[config.mk]
export PLATFORM = asap7
export DESIGN_NAME = regfile_mp_flat
export DESIGN_NICKNAME = d
export VERILOG_FILES = /design/src/rtl/regfile_pkg.sv /design/src/rtl/regfile_if.sv /design/src/rtl/regfile_scoreboard.sv /design/src/rtl/regfile_mp.sv /design/src/flat_wrapper.sv
export SDC_FILE = /design/constraint.sdc
export NUM_CORES = 1
export LEC_CHECK = 0
export BUFFER_PORTS_ARGS = -buffer_cell BUFx2_ASAP7_75t_R
export CORE_AREA = 1 1 17 17.2
export CORNER = BC
export CTS_BUF_LIST = BUFx4_ASAP7_75t_R
export CTS_CLUSTER_DIAMETER = 50
export DETAILED_ROUTE_END_ITERATION = 6
export DIE_AREA = 0 0 18 18.2
export MAX_ROUTING_LAYER = M5
export PLACE_DENSITY = 0.78
export SYNTH_ARGS = -nofsm -noshare
export SYNTH_HDL_FRONTEND = slang
export SYNTH_SLANG_ARGS = --single-unit
[constraint.sdc]
# times in ps, capacitances in fF
create_clock -name clk -period 250 [get_ports clk]
set_clock_uncertainty 10 [all_clocks]
set_input_delay 0 -clock clk [delete_from_list [all_inputs] [get_ports clk]]
set_output_delay 0 -clock clk [all_outputs]
set_load 1 [all_outputs]
[src/rtl/regfile_pkg.sv]
// Shared parameters and helpers for the multi-read-port register file.
// Covers both builds: with and without REGFILE_BYPASS_EN.
package regfile_pkg;

  localparam int unsigned DefDataW = 16;
  localparam int unsigned DefAddrW = 3;
  localparam int unsigned DefNumRd = 2;

  // Next pending count from one accepted issue and one cleared set bit.
  // This avoids recounting the pending vector every cycle.
  function automatic int unsigned cnt_next(int unsigned cnt, logic inc, logic dec);
    return cnt + {31'b0, inc} - {31'b0, dec};
  endfunction

  // Register i comes out of reset holding the value i.
  function automatic int unsigned init_val(int unsigned i);
    return i;
  endfunction

endpackage

[src/rtl/regfile_if.sv]
// Bus between decode/write-back and the register file: read ports,
// write-back port and load-issue port.
interface regfile_if #(
  parameter int unsigned DATA_W = 16,
  parameter int unsigned ADDR_W = 3,
  parameter int unsigned NUM_RD = 2
) ();

  logic [NUM_RD*ADDR_W-1:0] rd_addr;
  logic [NUM_RD*DATA_W-1:0] rd_data;
  logic [NUM_RD-1:0]        rd_busy;
  logic                     wr_en;
  logic [ADDR_W-1:0]        wr_addr;
  logic [DATA_W-1:0]        wr_data;
  logic                     ld_issue;
  logic [ADDR_W-1:0]        ld_addr;
  logic                     ld_stall;
  logic [ADDR_W:0]          pend_cnt;

  modport master (
    output rd_addr, wr_en, wr_addr, wr_data, ld_issue, ld_addr,
    input  rd_data, rd_busy, ld_stall, pend_cnt
  );

  modport slave (
    input  rd_addr, wr_en, wr_addr, wr_data, ld_issue, ld_addr,
    output rd_data, rd_busy, ld_stall, pend_cnt
  );

endinterface

[src/rtl/regfile_scoreboard.sv]
// Pending-load scoreboard: one bit per register. A load issue sets the bit,
// and a write-back clears it. Also produces ld_stall and a running pend_cnt.
module regfile_scoreboard
  import regfile_pkg::*;
#(
  parameter int unsigned ADDR_W = DefAddrW
) (
  input  logic                   clk,
  input  logic                   rst_n,
  input  logic                   wr_en_i,
  input  logic [ADDR_W-1:0]      wr_addr_i,
  input  logic                   ld_issue_i,
  input  logic [ADDR_W-1:0]      ld_addr_i,
  output logic [2**ADDR_W-1:0]   pending_o,
  output logic                   ld_stall_o,
  output logic [ADDR_W:0]        pend_cnt_o
);

  localparam int unsigned Depth = 2**ADDR_W;
  localparam int unsigned CntW  = ADDR_W + 1;

  logic [Depth-1:0] pending_q, pending_d;
  logic [CntW-1:0]  cnt_q, cnt_d;
  logic             set_ok, clr_ok;

  always_comb begin
    ld_stall_o = ld_issue_i && pending_q[ld_addr_i];
    set_ok     = ld_issue_i && !pending_q[ld_addr_i];
    // A same-address issue keeps the bit set, so the write does not count as a clear.
    clr_ok     = wr_en_i && pending_q[wr_addr_i] && !(ld_issue_i && (ld_addr_i == wr_addr_i));

    pending_d = pending_q;
    if (clr_ok) pending_d[wr_addr_i] = 1'b0;
    if (set_ok) pending_d[ld_addr_i] = 1'b1;

    cnt_d = CntW'(cnt_next(32'(cnt_q), set_ok, clr_ok));
  end

  always_ff @(posedge clk) begin
    if (!rst_n) begin
      pending_q <= '0;
      cnt_q     <= '0;
    end else begin
      pending_q <= pending_d;
      cnt_q     <= cnt_d;
    end
  end

  assign pending_o  = pending_q;
  assign pend_cnt_o = cnt_q;

endmodule

[src/rtl/regfile_mp.sv]
// Parametrised multi-read-port register file with a pending-load scoreboard.
// Define REGFILE_BYPASS_EN to forward same-cycle write data to the read ports.
module regfile_mp
  import regfile_pkg::*;
#(
  parameter int unsigned DATA_W = DefDataW,
  parameter int unsigned ADDR_W = DefAddrW,
  parameter int unsigned NUM_RD = DefNumRd
) (
  input  logic     clk,
  input  logic     rst_n,
  regfile_if.slave bus
);

  localparam int unsigned Depth = 2**ADDR_W;

  logic [DATA_W-1:0] mem_q [Depth];
  logic [Depth-1:0]  pending;

  always_ff @(posedge clk) begin
    if (!rst_n) begin
      for (int i = 0; i < Depth; i++) begin
        mem_q[i] <= DATA_W'(init_val(i));
      end
    end else if (bus.wr_en) begin
      mem_q[bus.wr_addr] <= bus.wr_data;
    end
  end

  regfile_scoreboard #(
    .ADDR_W (ADDR_W)
  ) u_scoreboard (
    .clk        (clk),
    .rst_n      (rst_n),
    .wr_en_i    (bus.wr_en),
    .wr_addr_i  (bus.wr_addr),
    .ld_issue_i (bus.ld_issue),
    .ld_addr_i  (bus.ld_addr),
    .pending_o  (pending),
    .ld_stall_o (bus.ld_stall),
    .pend_cnt_o (bus.pend_cnt)
  );

  always_comb begin
    bus.rd_data = '0;
    bus.rd_busy = '0;
    for (int p = 0; p < NUM_RD; p++) begin
      bus.rd_data[p*DATA_W +: DATA_W] = mem_q[bus.rd_addr[p*ADDR_W +: ADDR_W]];
      bus.rd_busy[p]                  = pending[bus.rd_addr[p*ADDR_W +: ADDR_W]];
`ifdef REGFILE_BYPASS_EN
      if (bus.wr_en && (bus.wr_addr == bus.rd_addr[p*ADDR_W +: ADDR_W])) begin
        bus.rd_data[p*DATA_W +: DATA_W] = bus.wr_data;
        // A same-cycle load to this register keeps showing the old pending bit.
        if (!(bus.ld_issue && (bus.ld_addr == bus.rd_addr[p*ADDR_W +: ADDR_W]))) begin
          bus.rd_busy[p] = 1'b0;
        end
      end
`endif
    end
  end

endmodule

[src/flat_wrapper.sv]
// flat-port wrapper written by rule: the top's interface ports become plain ports
module regfile_mp_flat import regfile_pkg::*;
#(
  parameter int unsigned DATA_W = DefDataW,
  parameter int unsigned ADDR_W = DefAddrW,
  parameter int unsigned NUM_RD = DefNumRd
)
  (clk, rst_n, bus_rd_addr, bus_wr_en, bus_wr_addr, bus_wr_data, bus_ld_issue, bus_ld_addr, bus_rd_data, bus_rd_busy, bus_ld_stall, bus_pend_cnt);
  regfile_if #(.DATA_W(DATA_W), .ADDR_W(ADDR_W), .NUM_RD(NUM_RD)) bus_i ();
  input  logic clk;
  input  logic rst_n;
  input wire logic [$bits(bus_i.rd_addr)-1:0] bus_rd_addr;
  input wire logic [$bits(bus_i.wr_en)-1:0] bus_wr_en;
  input wire logic [$bits(bus_i.wr_addr)-1:0] bus_wr_addr;
  input wire logic [$bits(bus_i.wr_data)-1:0] bus_wr_data;
  input wire logic [$bits(bus_i.ld_issue)-1:0] bus_ld_issue;
  input wire logic [$bits(bus_i.ld_addr)-1:0] bus_ld_addr;
  output wire logic [$bits(bus_i.rd_data)-1:0] bus_rd_data;
  output wire logic [$bits(bus_i.rd_busy)-1:0] bus_rd_busy;
  output wire logic [$bits(bus_i.ld_stall)-1:0] bus_ld_stall;
  output wire logic [$bits(bus_i.pend_cnt)-1:0] bus_pend_cnt;
  assign bus_i.rd_addr = bus_rd_addr;
  assign bus_i.wr_en = bus_wr_en;
  assign bus_i.wr_addr = bus_wr_addr;
  assign bus_i.wr_data = bus_wr_data;
  assign bus_i.ld_issue = bus_ld_issue;
  assign bus_i.ld_addr = bus_ld_addr;
  assign bus_rd_data = bus_i.rd_data;
  assign bus_rd_busy = bus_i.rd_busy;
  assign bus_ld_stall = bus_i.ld_stall;
  assign bus_pend_cnt = bus_i.pend_cnt;
  regfile_mp #(.DATA_W(DATA_W), .ADDR_W(ADDR_W), .NUM_RD(NUM_RD)) u_core (.clk(clk), .rst_n(rst_n), .bus(bus_i));
endmodule
Yosys cells after proc, flatten, opt, wreduce, memory -nomap -nowiden
Memories as Yosys holds them, arrays and structs flattened. Cells that the tools add are included.

Input bits: 32. Memory bits (writable): 128. Flip-flop bits (word level): 12. Memories kept: 1. Logic and storage cells: 46. Output and inout bits: 39.

Equality and inequality tests: 1. Reductions and logical operators: 10. Muxes and demuxes: 21. Bitwise gates (word level): 3. Magnitude comparators: 6. Add/sub/neg operators: 2.

Memories: u_core.mem_q (words 8, bits a word 16, read ports 2, clocked after Yosys merged registers in 0, write ports 8, line regfile_mp.sv:17) `logic [DATA_W-1:0] mem_q [Depth];`.

Operators with widths (count): 3-bit by 4-bit less-than comparator with 1-bit output, second input constant (4); 16-bit two-way mux (1); 8-bit two-way mux (2); 16-bit OR reduction (1); 1-bit binary-select mux with 3-bit select (4); 1-bit two-way mux (11); 8-bit bitwise AND (1); 8-bit NOT (1); 8-bit bitwise OR (1); 1-bit logical AND (7); 1-bit demux with 3-bit select (2); 3-bit by 1-bit >= comparator with 1-bit output, second input constant (2); 4-bit by 1-bit adder with 4-bit output (1); 4-bit by 1-bit subtractor with 4-bit output (1); 3-bit == test (1); 3-bit two-way mux (1); 1-bit logical NOT (2).

Depth between registers and ports, before layout
Gate-level depths: netlist (run 1).

Word-level depth: 9. Gate-level depth with buffers: 12. Gate-level depth less buffers: 11.

Modules after synthesis
Synthesis (run 1) repeated with hierarchy kept, for this count alone.

Cells, all modules: 1049. Area, all modules: 121.743 um^2.

By module, submodules not included: regfile_mp (instances 1, sequential area each 37.325 um^2, area each 107.600 um^2, cells each 929); regfile_scoreboard (instances 1, sequential area each 3.499 um^2, area each 14.143 um^2, cells each 120).

Worst setup path before layout (run 1)
No wires, ideal clock.

Path type: flip-flop to flip-flop. From: register u_core.u_scoreboard.pending_q[6] (netlist: u_core.u_scoreboard.pending_o[6]). To: register u_core.u_scoreboard.cnt_q[2] (netlist: u_core.u_scoreboard.pend_cnt_o[2]). Arrival: 249.8 ps. Setup slack: -24.8 ps. Required time: 225.0 ps. Period minus slack after synthesis: 274.8 ps. Cell stages (with the launch flop): 12. Buffers on the path: 0. Path through: DFFHQNx1 AND2x2 AO21x1 OA22x2 NAND3x1 AND3x4 NOR2x1 OR2x2 FAx1 XNOR2x2 XNOR2x2 AND2x2.

Cells in the longest elaborated chain, start to end: 6. Elaborated cells on any way between the ends: 10. Those cells by class: add/sub (2); mux (4); reduce/logical (4).

RTL lines: start: declaration (line regfile_scoreboard.sv:22) `logic [Depth-1:0] pending_q, pending_d;`; start signal: assignment (line regfile_scoreboard.sv:44) `pending_q <= pending_d;`; 1-bit binary-select mux with 3-bit select (line regfile_scoreboard.sv:28) `set_ok = ld_issue_i && !pending_q[ld_addr_i];`; 1-bit two-way mux (implied by the code) (line regfile_scoreboard.sv:28); 1-bit logical NOT (line regfile_scoreboard.sv:28); 1-bit logical AND (line regfile_scoreboard.sv:28); 4-bit by 1-bit adder with 4-bit output (line regfile_pkg.sv:12) `return cnt + {31'b0, inc} - {31'b0, dec};`; 4-bit by 1-bit subtractor with 4-bit output * (line regfile_pkg.sv:12); end signal: assignment (line regfile_scoreboard.sv:45) `cnt_q <= cnt_d;`; end: declaration (line regfile_scoreboard.sv:23) `logic [CntW-1:0] cnt_q, cnt_d;`.

Mark *: on every way between the ends. The rest lies on a longest branch, timed or not. The select of a mux whose other input is x is not followed. A chain may end at the register's enable or synchronous reset.

Final worst setup path (run 1)
Same ends and word-level chain as after synthesis.

==> results of run 1 <==
-- sequential cells by signal, indices dropped and copies added (netlist names) --
| register | flops |
|---|---|
| u_core.u_scoreboard.pending_o | 8 |
| u_core.u_scoreboard.pend_cnt_o | 4 |
| u_core.mem_q | 128 |
-- worst reg2reg max path: cells and delay by family, from the launching register on --
kind            cells  stage delay [ps]
compound gates      2               42
xor+xnor            2               48
fa+ha+maj           1               17
buf+inv             1               18
flops               1               44
simple gates        5               80
-- power groups by stage --
stage,combinational [mW],clock [mW],sequential (mW)
4_1_cts,0.408,0.592,0.888
6_report,0.412,0.592,0.888
2_1_floorplan,0.286,0,0.921
3_5_place_dp,0.372,0,0.922
3_3_place_gp,0.370,0,0.922
5_1_grt,0.426,0.614,0.889
-- synthesized netlist by cell type (all sizes together) --
cell type,count
AOI21,7
OA22,1
FA,1
OR2,2
OA21,54
XOR2,3
AND2,16
DFFHQN,140
AND3,142
AO211,1
AND4,10
NAND2,116
XNOR2,2
BUF,90
AOI211,1
INV,158
OR4,5
OA211,105
OR3,39
AO21,190
NAND3,1
NOR2,45
-- per-stage QoR --
stage,total power [mW],setup slack [ps],instances
finish,1.893,-15.79,1427
global route,1.930,-19.28,1427
CTS,1.888,-11.58,1427
detailed placement,1.294,-14.70,1282
global placement,1.292,-13.13,1282
floorplan,1.208,-20.97,1129
-- how the worst max path moves through the flow --
stage | startpoint | endpoint | slack [ps] | depth (start not counted)
floorplan | u_core.u_scoreboard.pending_o[6] | u_core.u_scoreboard.pend_cnt_o[2] | -21 | 11
global placement | u_core.u_scoreboard.pending_o[7] | u_core.u_scoreboard.pend_cnt_o[2] | -13 | 11
detailed placement | u_core.u_scoreboard.pending_o[7] | u_core.u_scoreboard.pend_cnt_o[2] | -15 | 11
CTS | u_core.u_scoreboard.pending_o[3] | u_core.u_scoreboard.pend_cnt_o[2] | -12 | 11
global route | u_core.u_scoreboard.pending_o[2] | u_core.u_scoreboard.pend_cnt_o[2] | -19 | 11
finish | u_core.u_scoreboard.pending_o[6] | u_core.u_scoreboard.pend_cnt_o[2] | -16 | 11
-- per-layer routing --
layer,routed length (um),global-route usage
M2,1081,0.2570
M7,0,-
M3,1712,0.2645
M6,0,-
M5,110,0.03075
M4,418,0.03264
-- layout by cell type, fill, tap and decap left out, types with 2 or more instances in the layout --
master    Yosys  layout
AND2x2       16      16
AND3x1      140     140
AND3x4        2       2
AND4x1       10      10
AO21x1      188     188
AO21x2        2       2
AOI21x1       7       7
BUFx2        81     181
BUFx3         3      49
BUFx4         0      18
BUFx6f        4       8
DFFHQNx1    140     139
INVx1       156     156
INVx2         1       2
INVx3         1       2
INVx4         0       3
INVx5         0       3
INVx6         0       5
NAND2x1     116     116
NOR2x1       43      42
NOR2x2        2       3
OA211x2     105     105
OA21x2       54      54
OR2x2         2       2
OR3x1        39      39
OR4x1         4       4
XNOR2x2       2       2
XOR2x2        3       3
-- area by class of cell --
| class | count | area, um2 | share of cell area |
|---|---|---|---|
| multi-input combinational | 741 | 70.39 | 0.4897 |
| sequential | 140 | 40.84 | 0.2841 |
| timing repair buffer | 238 | 18.65 | 0.1297 |
| inverter | 158 | 6.955 | 0.04838 |
| tap | 118 | 3.441 | 0.02394 |
| clock buffer | 18 | 1.837 | 0.01278 |
| clock inverter | 14 | 1.633 | 0.01136 |
-- repair_timing --
item,CTS,global route
hold buffers,111,0
resized for setup,1,0
pin swaps,1,1
endpoints found under the hold margin,140,0
setup buffers,2,0
setup endpoints to repair,1,1
-- logic make-up (layout without fill, tap and decap cells) --
family          Yosys count  after routing  share of synthesized area
simple gates            376            376                     0.2679
compound gates          359            359                     0.2857
buf+inv                 248            428                     0.1125
flops                   140            140                     0.3260
xor+xnor                  5              5                   0.006403
fa+ha+maj                 1              1                   0.001630
==> metrics.txt, run 1 <==
Sequential Power Share 0.469; Worst-Skew Late Latency ~57 ps; Final Max Tran Viols 0; Syn Nets 1162; Seq/Total Area, Yosys 0.3260; CP Capture Type register; FF-to-FF Start u_core.u_scoreboard.pending_o[6]; Req. time, crit path 290 ps; Pint approximately 1.3 mW; FF-to-FF path depth 11; hold slack final 1.750 ps; DRT Pass-1 Iters 4; hold_sp bus_wr_data[2]; Hold WC Path Type in -> reg; Net Switching between 500 and 600 uW; period utilisation layout 1.063; critical path's slowest cell DFFHQNx2; critical path type reg -> reg; Die X 18 um; Max Cap Violations 0; RR Endpoint u_core.u_scoreboard.pend_cnt_o[2]; Max clock buf depth 2; nets 1329; DR iter-0 viols 235; post-route minimum period approximately 270 ps; Post-DP HPWL between 2000 and 2500 um; # DRC 0; Overflow after GRT 0; Worst Hold Path EP u_core.mem_q[1][2]; H-tree depth 4; Rel. slew slack 0.4714; placed instance area 131.9 um2; final setup fails 1; Synth Area per Inst approximately 0.11 um2; Worst EP arrival 305 ps; CP startpoint kind register; power per cell area between 10000 and 15000 nW/um2; first-pass GRT wire length between 4000 and 5000 um; power share of the clock group 0.313; Synth area leaders DFFHQNx1 33%, AO21x1 13%, AND3x1 9.8%; Sw Ratio 0.3169; Yosys cell types 32; Avg WL per Cell about 2.3 um; Synthesis Warnings 1; TritonCTS clock tree built; vias in the first global route roughly 10000; core region area ~250 um2; fillcell total 1300; CP Max Fanout 4; Antenna Nets Post-Route 0; final setup margin -15.79 ps; cell repeated most along the worst path XNOR2x2; post-DR vias/cell around 7.5; Antenna diodes 0; die height between 15 and 20 um; routed via count around 11000; outcome finished, violations left; Worst Tran Pin Value roughly 170 ps; Synth top area share 0.3260; DRT Wirelength ~3300 um; Fin Setup TNS -15.79 ps; Peak VDD IR ~0.0041 V; I/O pins between 70 and 80; Clock Pin Slew Worst Setup and Hold Paths 21 ps; final hold vios 0; Pleak around 100 nW; crit-path leading delay family simple AND/OR/NAND/NOR gates; Area Growth Syn to Fin 14.77%; RSZ-0062 raised after global routing yes; worst hold path depth 6; share of cells above drive strength 1 0.3552; sum of buffers and inverters on the critical path 1; count of buffers from port buffering 70; root buffer cell BUFx4; DIE AREA approximately 330 um2; # rows 59; clk sinks 140; largest net degree at the start of global routing between 100 and 150; r2r setup slk -16 ps; Num CTS Buffers 17; #FFs+latches synth 140; crit-path cells BUFx3, OR3x1, AND4x1, AO21x1, OA21x2, NOR2x2, OR2x2, FAx1, XNOR2x2, XNOR2x2, AND2x2; Crit path largest cell delay about 44 ps; Syn Std Cell Area between 100 and 150 um2; cell type with the largest total area after synthesis DFFHQNx1; failing checks negative setup slack; GPL Wtd Cong roughly 0.61; GRT Total Usage 0.1576; Finished Cell Area ~140 um2; Cells after Synth between 1000 and 1500; Final Core Density 0.5664; initial core utilization 0.4935; fmax 3762 MHz; Combinational Power Share 0.218
(Power assumes the default switching activity.)
==> inputs of run 2 (changes only) <==
--- a/config.mk
+++ b/config.mk
@@ -12,7 +12,6 @@
 export CTS_CLUSTER_DIAMETER = 50
 export DETAILED_ROUTE_END_ITERATION = 6
 export DIE_AREA = 0 0 18 18.2
-export MAX_ROUTING_LAYER = M5
 export PLACE_DENSITY = 0.78
 export SYNTH_ARGS = -nofsm -noshare
 export SYNTH_HDL_FRONTEND = slang
==> metrics.txt, run 2 (synthesis results as in run 1) <==
outcome finished, violations left; failing checks negative setup slack; Worst EP arrival 304 ps; Area Growth Syn to Fin 15.10%; Final Max Tran Viols 0; GRT Total Usage 0.1188; DR iter-0 viols 350; FF-to-FF Start u_core.u_scoreboard.pending_o[3]; CP Capture Type register; first-pass GRT wire length around 4900 um; final hold vios 0; Max clock buf depth 2; final setup margin -16.08 ps; share of cells above drive strength 1 0.3538; die height approximately 18 um; hold slack final roughly 1.5 ps; register with the most flip-flops u_core.mem_q; FF-to-FF path depth 11; most common cell after layout, fill and taps aside AO21x1; RSZ-0062 raised after global routing yes; crit-path leading delay family simple AND/OR/NAND/NOR gates; pre-CTS setup slack -15.74 ps; Post-DP HPWL 2015 um; CP startpoint kind register; Crit path largest cell delay 44 ps; period utilisation layout 1.064; CP Max Fanout 3; GPL Wtd Cong between 0.5 and 0.6; routed via count about 11000; Antenna diodes 0; RR Endpoint u_core.u_scoreboard.pend_cnt_o[2]; count of buffers from port buffering 70; worst hold path depth 6; hold_sp bus_wr_data[6]; root buffer cell BUFx4; Peak VDD IR 0.003913 V; post-DR vias/cell roughly 7.6; Die X about 18 um; Pleak 100.9 nW; Req. time, crit path ~290 ps; nets approximately 1300; Finished Cell Area roughly 140 um2; Worst-Skew Late Latency approximately 56 ps; initial core utilization 0.4935; Inst Count DP 1281; Avg WL per Cell approximately 2.3 um; DRT Pass-1 Iters 4; DIE AREA 327.6 um2; Fin Setup TNS -16.08 ps; placed instance area ~130 um2; I/O pins between 70 and 80; Hold WC Path Type in -> reg; Cell Count, Final, Fillers Out 1424; Antenna Nets Post-Route 0; H-tree depth 4; core region area between 200 and 300 um2; Num CTS Buffers 17; crit-path cells AND2x2, AO21x1, OA22x2, NAND3x1, AND3x4, NOR2x2, OR2x2, FAx1, XNOR2x2, XNOR2x2, AND2x2; critical path's slowest cell DFFHQNx1; # DRC 0; fmax 3758 MHz; Max Cap Violations 0; Clock Pin Slew Worst Setup and Hold Paths 22 ps; Worst Tran Pin Value about 220 ps; clk sinks 140; most frequent cells in the layout 188 x AO21x1, 178 x BUFx2, 156 x INVx1, 140 x AND3x1, 139 x DFFHQNx1; Rel. slew slack 0.3145; TritonCTS clock tree built; max reg flops approximately 130; # rows just under 60; vias in the first global route 9548; final setup fails 1; r2r setup slk -16 ps; power per cell area between 10000 and 15000 nW/um2; Overflow after GRT 0; sum of buffers and inverters on the critical path 0; critical path type reg -> reg; post-route minimum period between 200 and 300 ps; Worst Hold Path EP u_core.mem_q[3][6]; DRT Wirelength 3268 um; largest net degree at the start of global routing 126
## run 2: timing repair
action	4_1_cts	5_1_grt
gates resized for setup	1	0
hold endpoints to repair	140	1
setup buffers	0	3
endpoints found under the setup margin	1	1
hold buffers	107	1
## run 2: cell type report
type / instances / area [um2]
Tap cell: 118 / 3.441
Clock inverter: 15 / 2.420
Multi-Input combinational cell: 741 / 70.39
Clock buffer: 17 / 1.735
Inverter: 158 / 6.955
Sequential cell: 140 / 40.84
Fill cell: 1376 / 109.6
Timing Repair Buffer: 235 / 18.37
## run 2: per-stage QoR
step	power, mW	util
after detailed placement	1.293	0.5194
final	1.873	0.5681
after floorplan	1.208	-
after global placement	1.291	0.5194
after global routing	1.910	0.5681
after CTS	1.867	0.5667
## run 2: tightest hold or removal path: stages
cell and delay, ps:
BUFx2 10, BUFx2 12, BUFx2 12, BUFx2 12
BUFx2 18, AO21x1 17
## run 2: how the worst max path moves through the flow
stage,startpoint,to,depth (start not counted)
after floorplan,u_core.u_scoreboard.pending_o[6],u_core.u_scoreboard.pend_cnt_o[2],11
after global placement,u_core.u_scoreboard.pending_o[7],u_core.u_scoreboard.pend_cnt_o[2],11
after detailed placement,u_core.u_scoreboard.pending_o[3],u_core.u_scoreboard.pend_cnt_o[2],11
after CTS,u_core.u_scoreboard.pending_o[3],u_core.u_scoreboard.pend_cnt_o[2],11
after global routing,u_core.u_scoreboard.pending_o[3],u_core.u_scoreboard.pend_cnt_o[2],11
final,u_core.u_scoreboard.pending_o[3],u_core.u_scoreboard.pend_cnt_o[2],11
## run 2: where the power goes
group	leakage, nW	switching [mW]	internal (mW)
registers	22.6	0.0167	0.872
clock network	2.34	0.370	0.204
logic	76.0	0.205	0.206
total	101	0.592	1.28
## run 2: per-layer routing
metal | vias to the layer above | GRT usage | wire length (um)
M3 | 837 | 0.2589 | 1695
M5 | 0 | 0.02700 | 87
M6 | 0 | 0 | 0
M7 | - | 0 | 0
M1 | 4155 | - | -
M4 | 103 | 0.03001 | 409
M2 | 5710 | 0.2579 | 1075
